### config.mk
export PLATFORM = ihp-sg13g2
export DESIGN_NAME = pipelined_block_adder_core
export DESIGN_NICKNAME = d
export VERILOG_FILES = /design/src/rtl/pipelined_block_adder_core.sv
export SDC_FILE = /design/constraint.sdc
export NUM_CORES = 1
export LEC_CHECK = 0
export BUFFER_PORTS_ARGS = -buffer_cell sg13g2_buf_2
export CAP_MARGIN = 20
export CELL_PAD_IN_SITES_DETAIL_PLACEMENT = 0
export CELL_PAD_IN_SITES_GLOBAL_PLACEMENT = 1
export CORE_ASPECT_RATIO = 0.6
export CORE_UTILIZATION = 49
export CTS_CLUSTER_DIAMETER = 60
export DETAILED_ROUTE_END_ITERATION = 8
export MAX_ROUTING_LAYER = Metal4
export PLACE_DENSITY = 0.89
export SLEW_MARGIN = 20
export SYNTH_ARGS = -nofsm -noshare
export SYNTH_HDL_FRONTEND = slang
export SYNTH_SLANG_ARGS = --single-unit
### constraint.sdc
create_clock -name clk -period 1.4 [get_ports clk]
set_clock_uncertainty 0.1 [all_clocks]
set_input_delay 0.21 -clock clk [delete_from_list [all_inputs] [get_ports clk]]
set_output_delay 0.21 -clock clk [all_outputs]
set_load 0.01 [all_outputs]
### src/rtl/pipelined_block_adder_core.sv
// Pipelined block-carry adder: sum = a + b + cin (mod 2^WIDTH), one BLOCK-bit carry slice per register stage.
// Define PIPELINED_ADDER_COUT_EN to add the cout port (carry-out of bit WIDTH-1, aligned with sum).
module pipelined_block_adder_core #(
    parameter int WIDTH = 32,
    parameter int BLOCK = 4
) (
    input  logic             clk,
    input  logic             rst,
    input  logic             v_in,
    input  logic [WIDTH-1:0] a,
    input  logic [WIDTH-1:0] b,
    input  logic             cin,
    output logic [WIDTH-1:0] sum,
`ifdef PIPELINED_ADDER_COUT_EN
    output logic             cout,
`endif
    output logic             v_out
);
    localparam int NSTAGES = (BLOCK > 0) ? WIDTH / BLOCK : 1;
    localparam int NSKEW   = (NSTAGES > 1) ? NSTAGES - 1 : 1;

    if (BLOCK < 1) begin : g_bad_block
        $error("pipelined_block_adder_core: BLOCK must be at least 1");
    end else if (WIDTH % BLOCK != 0) begin : g_bad_width
        $error("pipelined_block_adder_core: WIDTH must be a multiple of BLOCK");
    end

    logic [NSTAGES-1:0] stage_en;
    logic [NSTAGES-1:0] v_pipe;
    logic [WIDTH-1:0]   a_skew [NSKEW];
    logic [WIDTH-1:0]   b_skew [NSKEW];
    logic               carry  [NSTAGES];
    logic [WIDTH-1:0]   res    [NSTAGES];

    // stage_en[k] is the valid bit of the operation about to be loaded into stage k
    assign stage_en = (v_pipe << 1) | NSTAGES'(v_in);

    always_ff @(posedge clk) begin
        if (rst) begin
            v_pipe <= '0;
        end else begin
            v_pipe <= stage_en;
        end
    end

    for (genvar j = 0; j < NSTAGES; j++) begin : g_stage
        logic [BLOCK-1:0] op_a;
        logic [BLOCK-1:0] op_b;
        logic             c_in;
        logic [WIDTH-1:0] res_prev;
        logic [BLOCK:0]   s;

        if (j == 0) begin : g_head
            assign op_a     = a[BLOCK-1:0];
            assign op_b     = b[BLOCK-1:0];
            assign c_in     = cin;
            assign res_prev = '0;
            if (NSTAGES > 1) begin : g_skew
                always_ff @(posedge clk) begin
                    if (rst) begin
                        a_skew[0] <= '0;
                        b_skew[0] <= '0;
                    end else if (stage_en[0]) begin
                        a_skew[0] <= a >> BLOCK;
                        b_skew[0] <= b >> BLOCK;
                    end
                end
            end
        end else begin : g_body
            assign op_a     = a_skew[j-1][BLOCK-1:0];
            assign op_b     = b_skew[j-1][BLOCK-1:0];
            assign c_in     = carry[j-1];
            assign res_prev = res[j-1];
            // Remaining upper slices shift down one slice per stage so the next slice is always at bit 0
            if (j < NSTAGES - 1) begin : g_skew
                always_ff @(posedge clk) begin
                    if (rst) begin
                        a_skew[j] <= '0;
                        b_skew[j] <= '0;
                    end else if (stage_en[j]) begin
                        a_skew[j] <= a_skew[j-1] >> BLOCK;
                        b_skew[j] <= b_skew[j-1] >> BLOCK;
                    end
                end
            end
        end

        assign s = {1'b0, op_a} + {1'b0, op_b} + {{BLOCK{1'b0}}, c_in};

        // Finished slices enter at the top and shift down, so slice 0 lands at bit 0 in the last stage
        always_ff @(posedge clk) begin
            if (rst) begin
                res[j]   <= '0;
                carry[j] <= 1'b0;
            end else if (stage_en[j]) begin
                res[j]   <= (res_prev >> BLOCK) | (WIDTH'(s[BLOCK-1:0]) << (WIDTH - BLOCK));
                carry[j] <= s[BLOCK];
            end
        end
    end

    assign sum   = res[NSTAGES-1];
    assign v_out = v_pipe[NSTAGES-1];
`ifdef PIPELINED_ADDER_COUT_EN
    assign cout  = carry[NSTAGES-1];
`endif

endmodule

==> results of run 1 <==
-- area by class of cell --
class	count	share of cell area (%)
Tie cell	383	7.146
Clock buffer	57	6.647
Timing Repair Buffer	370	9.362
Inverter	17	0.2379
Clock inverter	1	0.01399
Multi-Input combinational cell	1312	28.36
Sequential cell	383	48.24
-- timing repair --
| action | CTS | global route |
|---|---|---|
| hold buffers | 53 | 0 |
| endpoints found under the setup margin | 0 | 0 |
| endpoints found under the hold margin | 53 | 0 |
-- cell usage in the layout (no fill, tap or decap) --
cell / count
sg13g2_buf_2: 130
sg13g2_xnor2_1: 37
sg13g2_xor2_1: 13
sg13g2_buf_1: 169
sg13g2_nand2_1: 697
sg13g2_nor2_2: 1
sg13g2_tiehi: 383
sg13g2_or2_1: 10
sg13g2_o21ai_1: 33
sg13g2_nor4_1: 1
sg13g2_inv_1: 18
sg13g2_and3_1: 6
sg13g2_a221oi_1: 12
sg13g2_nor3_1: 9
sg13g2_dlygate4sd3_1: 53
sg13g2_a21oi_1: 387
sg13g2_a22oi_1: 3
sg13g2_buf_8: 12
sg13g2_buf_16: 57
sg13g2_buf_4: 6
sg13g2_nor2_1: 42
sg13g2_nand3b_1: 4
sg13g2_nand3_1: 17
sg13g2_and2_1: 8
sg13g2_nor2b_1: 13
sg13g2_a21oi_2: 3
sg13g2_dfrbpq_1: 383
sg13g2_mux2_1: 3
sg13g2_a21o_1: 7
sg13g2_nand2b_1: 3
sg13g2_a21o_2: 3
-- worst paths after layout --
check / endpoint / slack (ns)
hold / removal: a_skew[0][17] / 0.04
setup / recovery: res[1][31] / 0.25
setup reg to reg: res[1][31] / 0.25
hold reg to reg: res[3][4] / 0.19
-- registers in the layout, summed over array words and instances, names as in the netlist --
register and cells:
res 144, a_skew 112, b_skew 112, v_pipe 8
carry 7
-- report_power, final --
group	switching, mW	internal, mW
Combinational	0.480	0.316
Sequential	0.0665	15.0
Clock	3.08	5.92
-- cell families (layout without fill, tap and decap cells) --
kind of cell	after synthesis	after routing	synth area share, %
simple gates	811	811	19.50
compound gates	448	448	13.50
xor+xnor	50	50	2.336
buf+inv	153	445	4.071
flops	383	383	60.40
other cells	1	383	0.02336
mux	3	3	0.1752
-- metal layers --
metal | vias up | global-route usage (%) | routed length (µm)
Metal5 | - | - | 0
Metal2 | 5619 | 21.45 | 28960
Metal1 | 7325 | - | -
Metal4 | 0 | 0.07919 | 534
Metal3 | 113 | 12.72 | 21580
-- stage by stage --
stage	power (mW)	hold slack [ns]	std cells	instance area [µm²]	util [%]
floorplan	15.62	0.1687	2231	33840	-
global placement	15.86	0.1811	2412	35440	56.66
detailed placement	15.89	0.1815	2412	35440	56.66
CTS	25.00	0.00005956	2523	38900	62.18
global route	25.52	0.01286	2523	38900	62.18
finish	24.88	0.03956	2523	38900	62.18
-- tightest hold or removal path: cells and delay by family --
kind	cells	cell delay, ns
and+or+nand+nor	1	0.03
buffers and inverters	1	0.06
AOI/OAI and AO/OA	1	0.07
==> results.txt, run 1 <==
----------------------------------------------------
[Global route]
  Maximum number of pins on one net before global-route repair ... 9
  Total global routing track utilization ... 11.54%
  Wire length of the first global-routing pass ... 86160 µm
  Overflow left after global routing ... 0
  Number of global-route vias before repair ... 14100
  Antenna violations before repair ... 0

[Synthesis]
  Most numerous cell in the Yosys netlist ... sg13g2_nand2_1
  Post-synthesis average cell area ... 16.80 µm²
  Post-synthesis cell area ... 31060 µm²
  Synth cell types ... 29
  Share of the synthesized area in the top cell type ... 60.40%
  Flop and latch count out of synthesis ... 383
  Number of warnings issued by yosys ... 3
  Cells after Synth ... 1849
  Cell type contributing the most total cell area after synthesis ... sg13g2_dfrbpq_1
  Portion of the post-synthesis area used by sequential elements ... 60.40%
  Top cells by area, synth ... sg13g2_dfrbpq_1 60%, sg13g2_nand2_1 16%, sg13g2_a21oi_1 11%, sg13g2_buf_2 1.8%, sg13g2_xnor2_1 1.7%
  Ranking of synthesized cells by instance count ... 697 x sg13g2_nand2_1, 387 x sg13g2_a21oi_1, 383 x sg13g2_dfrbpq_1
  Most frequently used flop master after synthesis ... sg13g2_dfrbpq_1

[Min path]
  Startpoint of the most critical hold path ... a[21]
  Hold WC Path Type ... in -> reg
  Hold Crit Depth ... 3

[Routing]
  Overall via count from detail_route ... 13060
  Number of nets with antenna violations after detailed routing ... 0
  Routed Wire Length ... 51070 µm
  1st-iter DRT viols ... 563
  DRC Markers ... 0
  Routed vias/inst ... 5.175
  First-pass detailed-route iteration total ... 4
  Average wire per cell in the routed design ... 20.24 µm

[Critical path]
  Reg-to-Reg Start ... b_skew[0][28]
  Depth of the most critical reg-to-reg path ... 5
  CP Class ... reg -> reg
  Cell family contributing the most delay on the critical path ... compound AO/OA/AOI/OAI gates
  Startpoint types ... flop
  Critical path data required time ... 1.43 ns
  Highest-delay cell along the critical path ... sg13g2_dfrbpq_1
  Library cell appearing most often on the critical path ... sg13g2_a221oi_1
  Critical path depth in cells ... 5
  Worst path arrival time ... 1.18 ns
  Critical path launch point ... b_skew[0][28]
  Setup crit end kind ... flop
  Crit Path Max Fanout ... 4
  CP Buf/Inv Count ... 0
  Maximum single-stage delay on the critical path ... 0.20 ns
  Cell-by-cell listing of the critical path ... o21ai_1, a21o_2, and2_1, a221oi_1, a221oi_1

[Floorplan]
  Starting utilization of the core area ... 49.66%
  Taps Inserted ... 0
  Number of top-level pins ... 101
  Die area ... 82830 µm²
  Die W ... 360.1 µm
  Die extent in y ... 230.0 µm
  Row count ... 51
  Floorplan Core Area ... 62550 µm²

[CTS]
  Inserted Clock Buffers ... 57
  Post-CTS resize count ... 0
  Clock root buffer master ... sg13g2_buf_16
  Number of sinks driven by the clock tree ... 383
  Clock tree from TritonCTS ... done
  CTS HTree Levels ... 3
  Clock-pin transition on the worst setup and hold timing paths ... 0.02 ns
  Number of setup buffers added after CTS ... 0
  Maximum buffer depth of the clock tree ... 3
  Insertion delay of the later-clocked pin in the worst-skew pair ... 0.27 ns

[STA]
  Maximum clock rate ... 869.4 MHz
  Transition at the pin with the smallest max-transition slack ... 0.2149 ns
  Setup TNS ... 0 ns
  Headroom to the max-slew limit ... 91.43%
  Final critical path time including I/O delays and setup ... 1.150 ns
  RSZ-0062 raised after global routing ... false
  Post-route clock period utilization ... 82.15%
  Max-slew violation count ... 0
  Pins over their fanout limit ... 0
  Slack of the critical path ... 0.2498 ns
  Final Setup Violations ... 0
  Total count of hold-check failures in the final report ... 0

[Place]
  Port bufs ... 100
  HPWL reported at the end of detailed placement ... 39780 µm
  Setup slack after placement ... 0.1895 ns
  Final RePlAce weighted congestion ... 0.6156

[Cells and area]
  Count of nets after finishing ... 2592
  Number of antenna cells inserted ... 0
  Layout area overhead ... 25.21%
  Multi-input gate area in the final layout ... 11030 µm²
  Fillers ... 3189
  Reg area ... 18760 µm²
  Fraction of final layout cells with drive strength greater than 1 ... 8.403%

[Status]
  Result of the run ... finished, final reports clean

[Pwr]
  PwrDens ... 639.7 nW/µm²
  Maximum vdd ir drop ... 24.63 mV
  Static power due to leakage ... 1681 nW

[Run]
  Max-cap violation count ... 0

----------------------------------------------------
Power figures use the tool's default switching activity.
==> run 2, diff against run 1 <==
- CORE_UTILIZATION: 49 -> 44
- PLACE_DENSITY: 0.89 -> 0.85
- clock period: 1.4 -> 1 ns (I/O delays scaled with it)
==> run 2 against run 1 <==
Effect of this change: critical path type unchanged; global-route usage down 0.79 points; die area up 9.9%; the run now ends with setup timing unresolved; worst setup slack worse by 0.30 ns; flip-flop and latch count unchanged; register-to-register slack worse by 0.30 ns.
==> results.txt, run 2 (synthesis gave the netlist of run 1 again) <==
----------------------------------------------------
[Floorplan]
  Row count ... 54 (+5.9%)
  Floorplan Core Area ... 69960 µm² (+12%)
  Starting utilization of the core area ... 44.41% (-5.3 points)
  Number of top-level pins ... 101 (unchanged)
  Die W ... 378.0 µm (+5.0%)
  Die extent in y ... 240.8 µm (+4.7%)
  Die area ... 91030 µm² (+9.9%)
  Taps Inserted ... 0 (unchanged)

[Cells and area]
  Number of antenna cells inserted ... 0 (unchanged)
  Layout area overhead ... 31.65%
  Leading cell type in the layout, fill and taps excluded ... sg13g2_nand2_1
  Fraction of final layout cells with drive strength greater than 1 ... 13.74% (+5.3 points)
  Count of non-filler cells in the finished layout ... 2612 (+3.5%)
  Largest register FFs ... 144 (unchanged)
  Top library cells by usage in the layout, fill and taps aside ... 693 x sg13g2_nand2_1, 383 x sg13g2_tiehi, 381 x sg13g2_a21oi_1
  Registers with the highest flip-flop counts ... res (144), a_skew (112), b_skew (112)
  Final core utilization ... 58.46% (-3.7 points)
  Count of nets after finishing ... 2670 (+3.0%)
  Largest Register ... res

[CTS]
  Number of sinks driven by the clock tree ... 383 (unchanged)
  Clock tree from TritonCTS ... done
  Clock root buffer master ... sg13g2_buf_16
  CTS HTree Levels ... 3 (unchanged)
  Clock-pin transition on the worst setup and hold timing paths ... 0.02 ns (about the same)
  Inserted Clock Buffers ... 58 (+1.8%)
  Insertion delay of the later-clocked pin in the worst-skew pair ... 0.29 ns (+0.02 ns)
  Maximum buffer depth of the clock tree ... 3 (unchanged)

[Pwr]
  PwrDens ... 893.9 nW/µm² (+40%)
  Clock share of power ... 38.8% (+2.6 points)
  Overall power of the completed layout ... 36.56 mW (+47%)
  NetSw ... 5.437 mW (+50%)
  Switching part of the total power ... 14.87% (+0.29 points)
  Logic pwr share ... 3.5% (+0.3 points)
  Reg power frac ... 57.8% (-2.8 points)
  Maximum vdd ir drop ... 18.46 mV (-25%)
  Static power due to leakage ... 2066 nW (+23%)
  Internal power component ... 31.12 mW (+46%)

[Critical path]
  Critical path data required time ... 1.06 ns (-0.37 ns)
  Cell-by-cell listing of the critical path ... a21oi_2, o21ai_1, nand3_1, a221oi_1, nand3b_1
  CP Class ... reg -> reg
  Worst path arrival time ... 1.12 ns (-0.06 ns)
  Maximum single-stage delay on the critical path ... 0.20 ns (about the same)
  Setup crit end kind ... flop
  Crit Path Max Fanout ... 4 (unchanged)
  Startpoint types ... flop
  Highest-delay cell along the critical path ... sg13g2_dfrbpq_2

[STA]
  Pins over their fanout limit ... 0 (unchanged)
  RSZ-0062 raised after global routing ... true
  Post-route clock period utilization ... 105.4% (+23 points)
  Max-slew violation count ... 0 (unchanged)
  Slack of the critical path ... -0.05363 ns (-0.3035 ns)
  Final Setup Violations ... 6 (+6)
  Total count of hold-check failures in the final report ... 0 (unchanged)
  Maximum clock rate ... 949.1 MHz (+9.2%)
  Headroom to the max-slew limit ... 92.11% (+0.68 points)
  Final critical path time including I/O delays and setup ... 1.054 ns (-0.09654 ns)
  Transition at the pin with the smallest max-transition slack ... 0.1979 ns (-0.01707 ns)

[Place]
  HPWL reported at the end of detailed placement ... 41050 µm (+3.2%)
  Instance count after placement with tap cells included ... 2479 (+2.8%)
  Final RePlAce weighted congestion ... 0.6072 (-1.4%)
  Port bufs ... 100 (unchanged)

[Routing]
  Routed vias/inst ... 5.147 (-0.55%)
  First-pass detailed-route iteration total ... 5 (+1)
  Average wire per cell in the routed design ... 20.31 µm (+0.35%)
  1st-iter DRT viols ... 404 (-28%)
  Routed Wire Length ... 53060 µm (+3.9%)
  Overall via count from detail_route ... 13440 (+3.0%)
  DRC Markers ... 0 (unchanged)
  Number of nets with antenna violations after detailed routing ... 0 (unchanged)

[Global route]
  Number of global-route vias before repair ... 14580 (+3.4%)
  Wire length of the first global-routing pass ... 89580 µm (+4.0%)
  Antenna violations before repair ... 0 (unchanged)
  Total global routing track utilization ... 10.75% (-0.79 points)
  Maximum number of pins on one net before global-route repair ... 9 (unchanged)
  Overflow left after global routing ... 0 (unchanged)

[Status]
  Result of the run ... finished with violations
  Violated checks ... setup timing

[Min path]
  Hold WC Path Type ... in -> reg

[Run]
  Max-cap violation count ... 0 (unchanged)

----------------------------------------------------
==> run 2: cell types whose count changed in the layout (fill, tap and decap cells not counted), sizes merged <==
| cell | delta |
|---|---|
| buf | +82 |
| dlygate4sd3 | +4 |
| inv | +3 |
==> run 2: final timing paths <==
| kind | start | endpoint | slack, ns | cells after the start |
|---|---|---|---|---|
| max | b_skew[0][56] | carry[3] | -0.05 | 5 |
| min | b[3] | carry[0] | 0.01 | 3 |
| max reg2reg | b_skew[0][56] | carry[3] | -0.05 | 5 |
| min reg2reg | res[2][56] | res[3][20] | 0.19 | 2 |
==> run 2: per-layer routing <==
metal / global-route usage [%] / vias up / routed length, µm
Metal1: - / 7507 / -
Metal5: - / - / 0
Metal4: 0 / 0 / 571
Metal2: 19.07 / 5818 / 29040
Metal3: 12.67 / 118 / 23440
==> run 2: cell type report <==
class / instances / area [µm²]
clock buffers: 66 / 2972
fillers: 3650 / 29060
tie cells: 383 / 2780
inverters: 17 / 101.6
clock inverters: 4 / 25.40
flip-flops and latches: 383 / 18800
multi-input cells: 1312 / 11140
repair buffers: 447 / 5075
==> run 2: power by group through the flow <==
stage	combinational (mW)	clock, mW	sequential, mW
after floorplan	0.633	0	21.2
after global placement	1.07	0	21.3
after detailed placement	1.09	0	21.3
after CTS	1.24	14.3	21.1
after global routing	1.43	14.9	21.1
final	1.27	14.2	21.1
==> run 2: worst max-delay path, delay by kind of cell, from the launching register on <==
| family | cells | cell delay, ns |
|---|---|---|
| AND/OR/NAND/NOR | 2 | 0.24 |
| flip-flops | 1 | 0.20 |
| AO/OA/AOI/OAI | 3 | 0.39 |
==> run 2: timing repair <==
item	CTS	global route
setup buffers	5	6
hold buffers	58	0
setup endpoints to repair	11	81
resized for setup	21	46
hold endpoints to repair	57	0
pin swaps	17	35
==> run 2: metrics by stage <==
step	TNS [ns]	setup slack [ns]	area (µm²)	hold slack (ns)
floorplan	-0.003198	-0.003198	33840	0.1536
global placement	-0.5110	-0.03308	36680	0.1796
detailed placement	-1.237	-0.05311	36680	0.1801
CTS	-0.1170	-0.04584	40730	0.004734
global route	-1.112	-0.1231	40890	0.0005734
finish	-0.1883	-0.05363	40890	0.01298
==> run 3, diff against run 2 <==
- HOLD_SLACK_MARGIN: not set -> 0.06
==> run 3 against run 2 <==
Effect of this change: the run still ends with setup timing unresolved; first-iteration DRC count is 3.0% higher; clock power hardly changed; combinational power hardly changed; non-clock buffer count is 7 higher; worst setup slack worse by 0.0013 ns.
==> results.txt, run 3 (synthesis gave the netlist of run 1 again) <==
----------------------------------------------------
[Routing]
  Routed vias/inst ... 5.143 (about the same)
  Overall via count from detail_route ... 13470 (+0.19%)
  First-pass detailed-route iteration total ... 5 (unchanged)
  Routed Wire Length ... 53150 µm (+0.17%)
  Average wire per cell in the routed design ... 20.29 µm (about the same)
  Number of nets with antenna violations after detailed routing ... 0 (unchanged)
  Total routed wire length on the Metal2 layer ... 29270 µm (+0.78%)
  DRC Markers ... 0 (unchanged)
  Detail Route Metal4 WL ... 442 µm (-23%)
  Routed wl Metal3 ... 23430 µm (about the same)
  1st-iter DRT viols ... 416 (+3.0%)

[Cells and area]
  Count of nets after finishing ... 2677 (+0.26%)
  Leading cell type in the layout, fill and taps excluded ... sg13g2_nand2_1
  Fraction of final layout cells with drive strength greater than 1 ... 13.71% (-0.037 points)
  Largest Register ... res
  Top library cells by usage in the layout, fill and taps aside ... 693 x sg13g2_nand2_1, 383 x sg13g2_tiehi, 381 x sg13g2_a21oi_1
  Largest register FFs ... 144 (unchanged)
  Number of antenna cells inserted ... 0 (unchanged)
  Registers with the highest flip-flop counts ... res (144), a_skew (112), b_skew (112)
  Non-Filler Cell Area, Final ... 41010 µm² (+0.28%)
  Fillers ... 3648 (-0.055%)
  Layout area overhead ... 32.01%

[Global route]
  Overflow left after global routing ... 0 (unchanged)
  Total global routing track utilization ... 10.76% (+0.014 points)
  Maximum number of pins on one net before global-route repair ... 9 (unchanged)
  Wire length of the first global-routing pass ... 89730 µm (+0.17%)
  Number of global-route vias before repair ... 14610 (+0.19%)
  Antenna violations before repair ... 0 (unchanged)

[CTS]
  Inserted Clock Buffers ... 58 (unchanged)
  Clock root buffer master ... sg13g2_buf_16
  CTS HTree Levels ... 3 (unchanged)
  Clock tree from TritonCTS ... done
  Clock-pin transition on the worst setup and hold timing paths ... 0.03 ns (about the same)
  Maximum buffer depth of the clock tree ... 3 (unchanged)
  Number of sinks driven by the clock tree ... 383 (unchanged)
  Insertion delay of the later-clocked pin in the worst-skew pair ... 0.29 ns (about the same)

[STA]
  Post-route clock period utilization ... 105.5% (+0.13 points)
  Headroom to the max-slew limit ... 92.12% (about the same)
  Final Setup Violations ... 7 (+1)
  Pins over their fanout limit ... 0 (unchanged)
  Slack of the critical path ... -0.05492 ns (-0.001289 ns)
  Total count of hold-check failures in the final report ... 0 (unchanged)
  Maximum clock rate ... 947.9 MHz (-0.12%)
  RSZ-0062 raised after global routing ... true
  Max-slew violation count ... 0 (unchanged)
  Setup TNS ... -0.1924 ns (-0.004117 ns)
  Transition at the pin with the smallest max-transition slack ... 0.1976 ns (-0.0002568 ns)
  Final critical path time including I/O delays and setup ... 1.055 ns (+0.001289 ns)

[Critical path]
  Maximum single-stage delay on the critical path ... 0.20 ns (about the same)
  Worst path arrival time ... 1.12 ns (about the same)
  Critical path data required time ... 1.06 ns (about the same)
  Crit Path Max Fanout ... 4 (unchanged)
  Depth of the most critical reg-to-reg path ... 5 (unchanged)
  Critical path launch point ... b_skew[0][56]
  Setup crit end kind ... flop
  CP Class ... reg -> reg
  Reg-to-Reg Start ... b_skew[0][56]
  Startpoint types ... flop
  Cell-by-cell listing of the critical path ... a21oi_2, o21ai_1, nand3_1, a221oi_1, nand3b_1
  Highest-delay cell along the critical path ... sg13g2_dfrbpq_2

[Floorplan]
  Die W ... 378.0 µm (unchanged)
  Floorplan Core Area ... 69960 µm² (unchanged)
  Die area ... 91030 µm² (unchanged)
  Die extent in y ... 240.8 µm (unchanged)
  Row count ... 54 (unchanged)
  Number of top-level pins ... 101 (unchanged)
  Starting utilization of the core area ... 44.41% (unchanged)
  Taps Inserted ... 0 (unchanged)

[Min path]
  Startpoint of the most critical hold path ... rst
  Hold Crit Depth ... 3 (unchanged)
  Hold WC Path Type ... in -> reg

[Place]
  Final RePlAce weighted congestion ... 0.6072 (unchanged)
  Area after detailed placement ... 36680 µm² (unchanged)
  Port bufs ... 100 (unchanged)
  HPWL reported at the end of detailed placement ... 41050 µm (unchanged)

[Status]
  Violated checks ... setup timing
  Result of the run ... finished with violations

[Pwr]
  PwrDens ... 891.7 nW/µm² (-0.24%)
  Overall power of the completed layout ... 36.57 mW (about the same)
  Static power due to leakage ... 2060 nW (-0.32%)
  Maximum vdd ir drop ... 18.47 mV (about the same)

[Run]
  Max-cap violation count ... 0 (unchanged)

----------------------------------------------------
run 3: path summary, 6_finish.rpt:
check               endpoint  slack (ns)
setup / recovery    carry[3]       -0.05
hold / removal     v_pipe[1]        0.11
setup reg to reg    carry[3]       -0.05
hold reg to reg   res[3][20]        0.19
run 3: cell type report:
| type | instances | area [µm²] | area share (%) |
|---|---|---|---|
| Timing Repair Buffer | 454 | 5187 | 12.65 |
| Inverter | 17 | 101.6 | 0.2478 |
| Tie cell | 383 | 2780 | 6.778 |
| Multi-Input combinational cell | 1312 | 11140 | 27.17 |
| Clock buffer | 66 | 2972 | 7.247 |
| Clock inverter | 4 | 25.40 | 0.06194 |
| Sequential cell | 383 | 18800 | 45.84 |
run 3: critical path: cells and delay by family (launching register included):
family / cells / cell delay [ns]
AOI/OAI and AO/OA: 3 / 0.39
and+or+nand+nor: 2 / 0.24
DFF: 1 / 0.20
run 3: report_power, final:
part           total (mW)  internal [mW]  switching [mW]
logic                1.29          0.583           0.707
registers            21.1           21.0          0.0873
clock network        14.2           9.52            4.64
total                36.6           31.1            5.43
run 3: routing by layer:
metal	share of wire (%)	GRT usage, %
Metal2	55	19.12
Metal3	44	12.67
Metal4	0.83	0
Metal5	0	-
run 3: timing repair:
action | CTS | global route
gates resized for setup | 21 | 48
pin swaps | 17 | 39
setup buffers | 5 | 7
endpoints found under the hold margin | 59 | 1
setup endpoints to repair | 11 | 84
hold buffers | 64 | 1
run 3: per-stage QoR:
step	instances	hold slack (ns)	util, %	setup slack (ns)
after floorplan	2231	0.1536	-	-0.003198
after global placement	2479	0.1796	52.44	-0.03308
after detailed placement	2479	0.1801	52.44	-0.05311
after CTS	2618	0.07312	58.36	-0.04584
after global routing	2619	0.1166	58.62	-0.1231
final	2619	0.1077	58.62	-0.05492
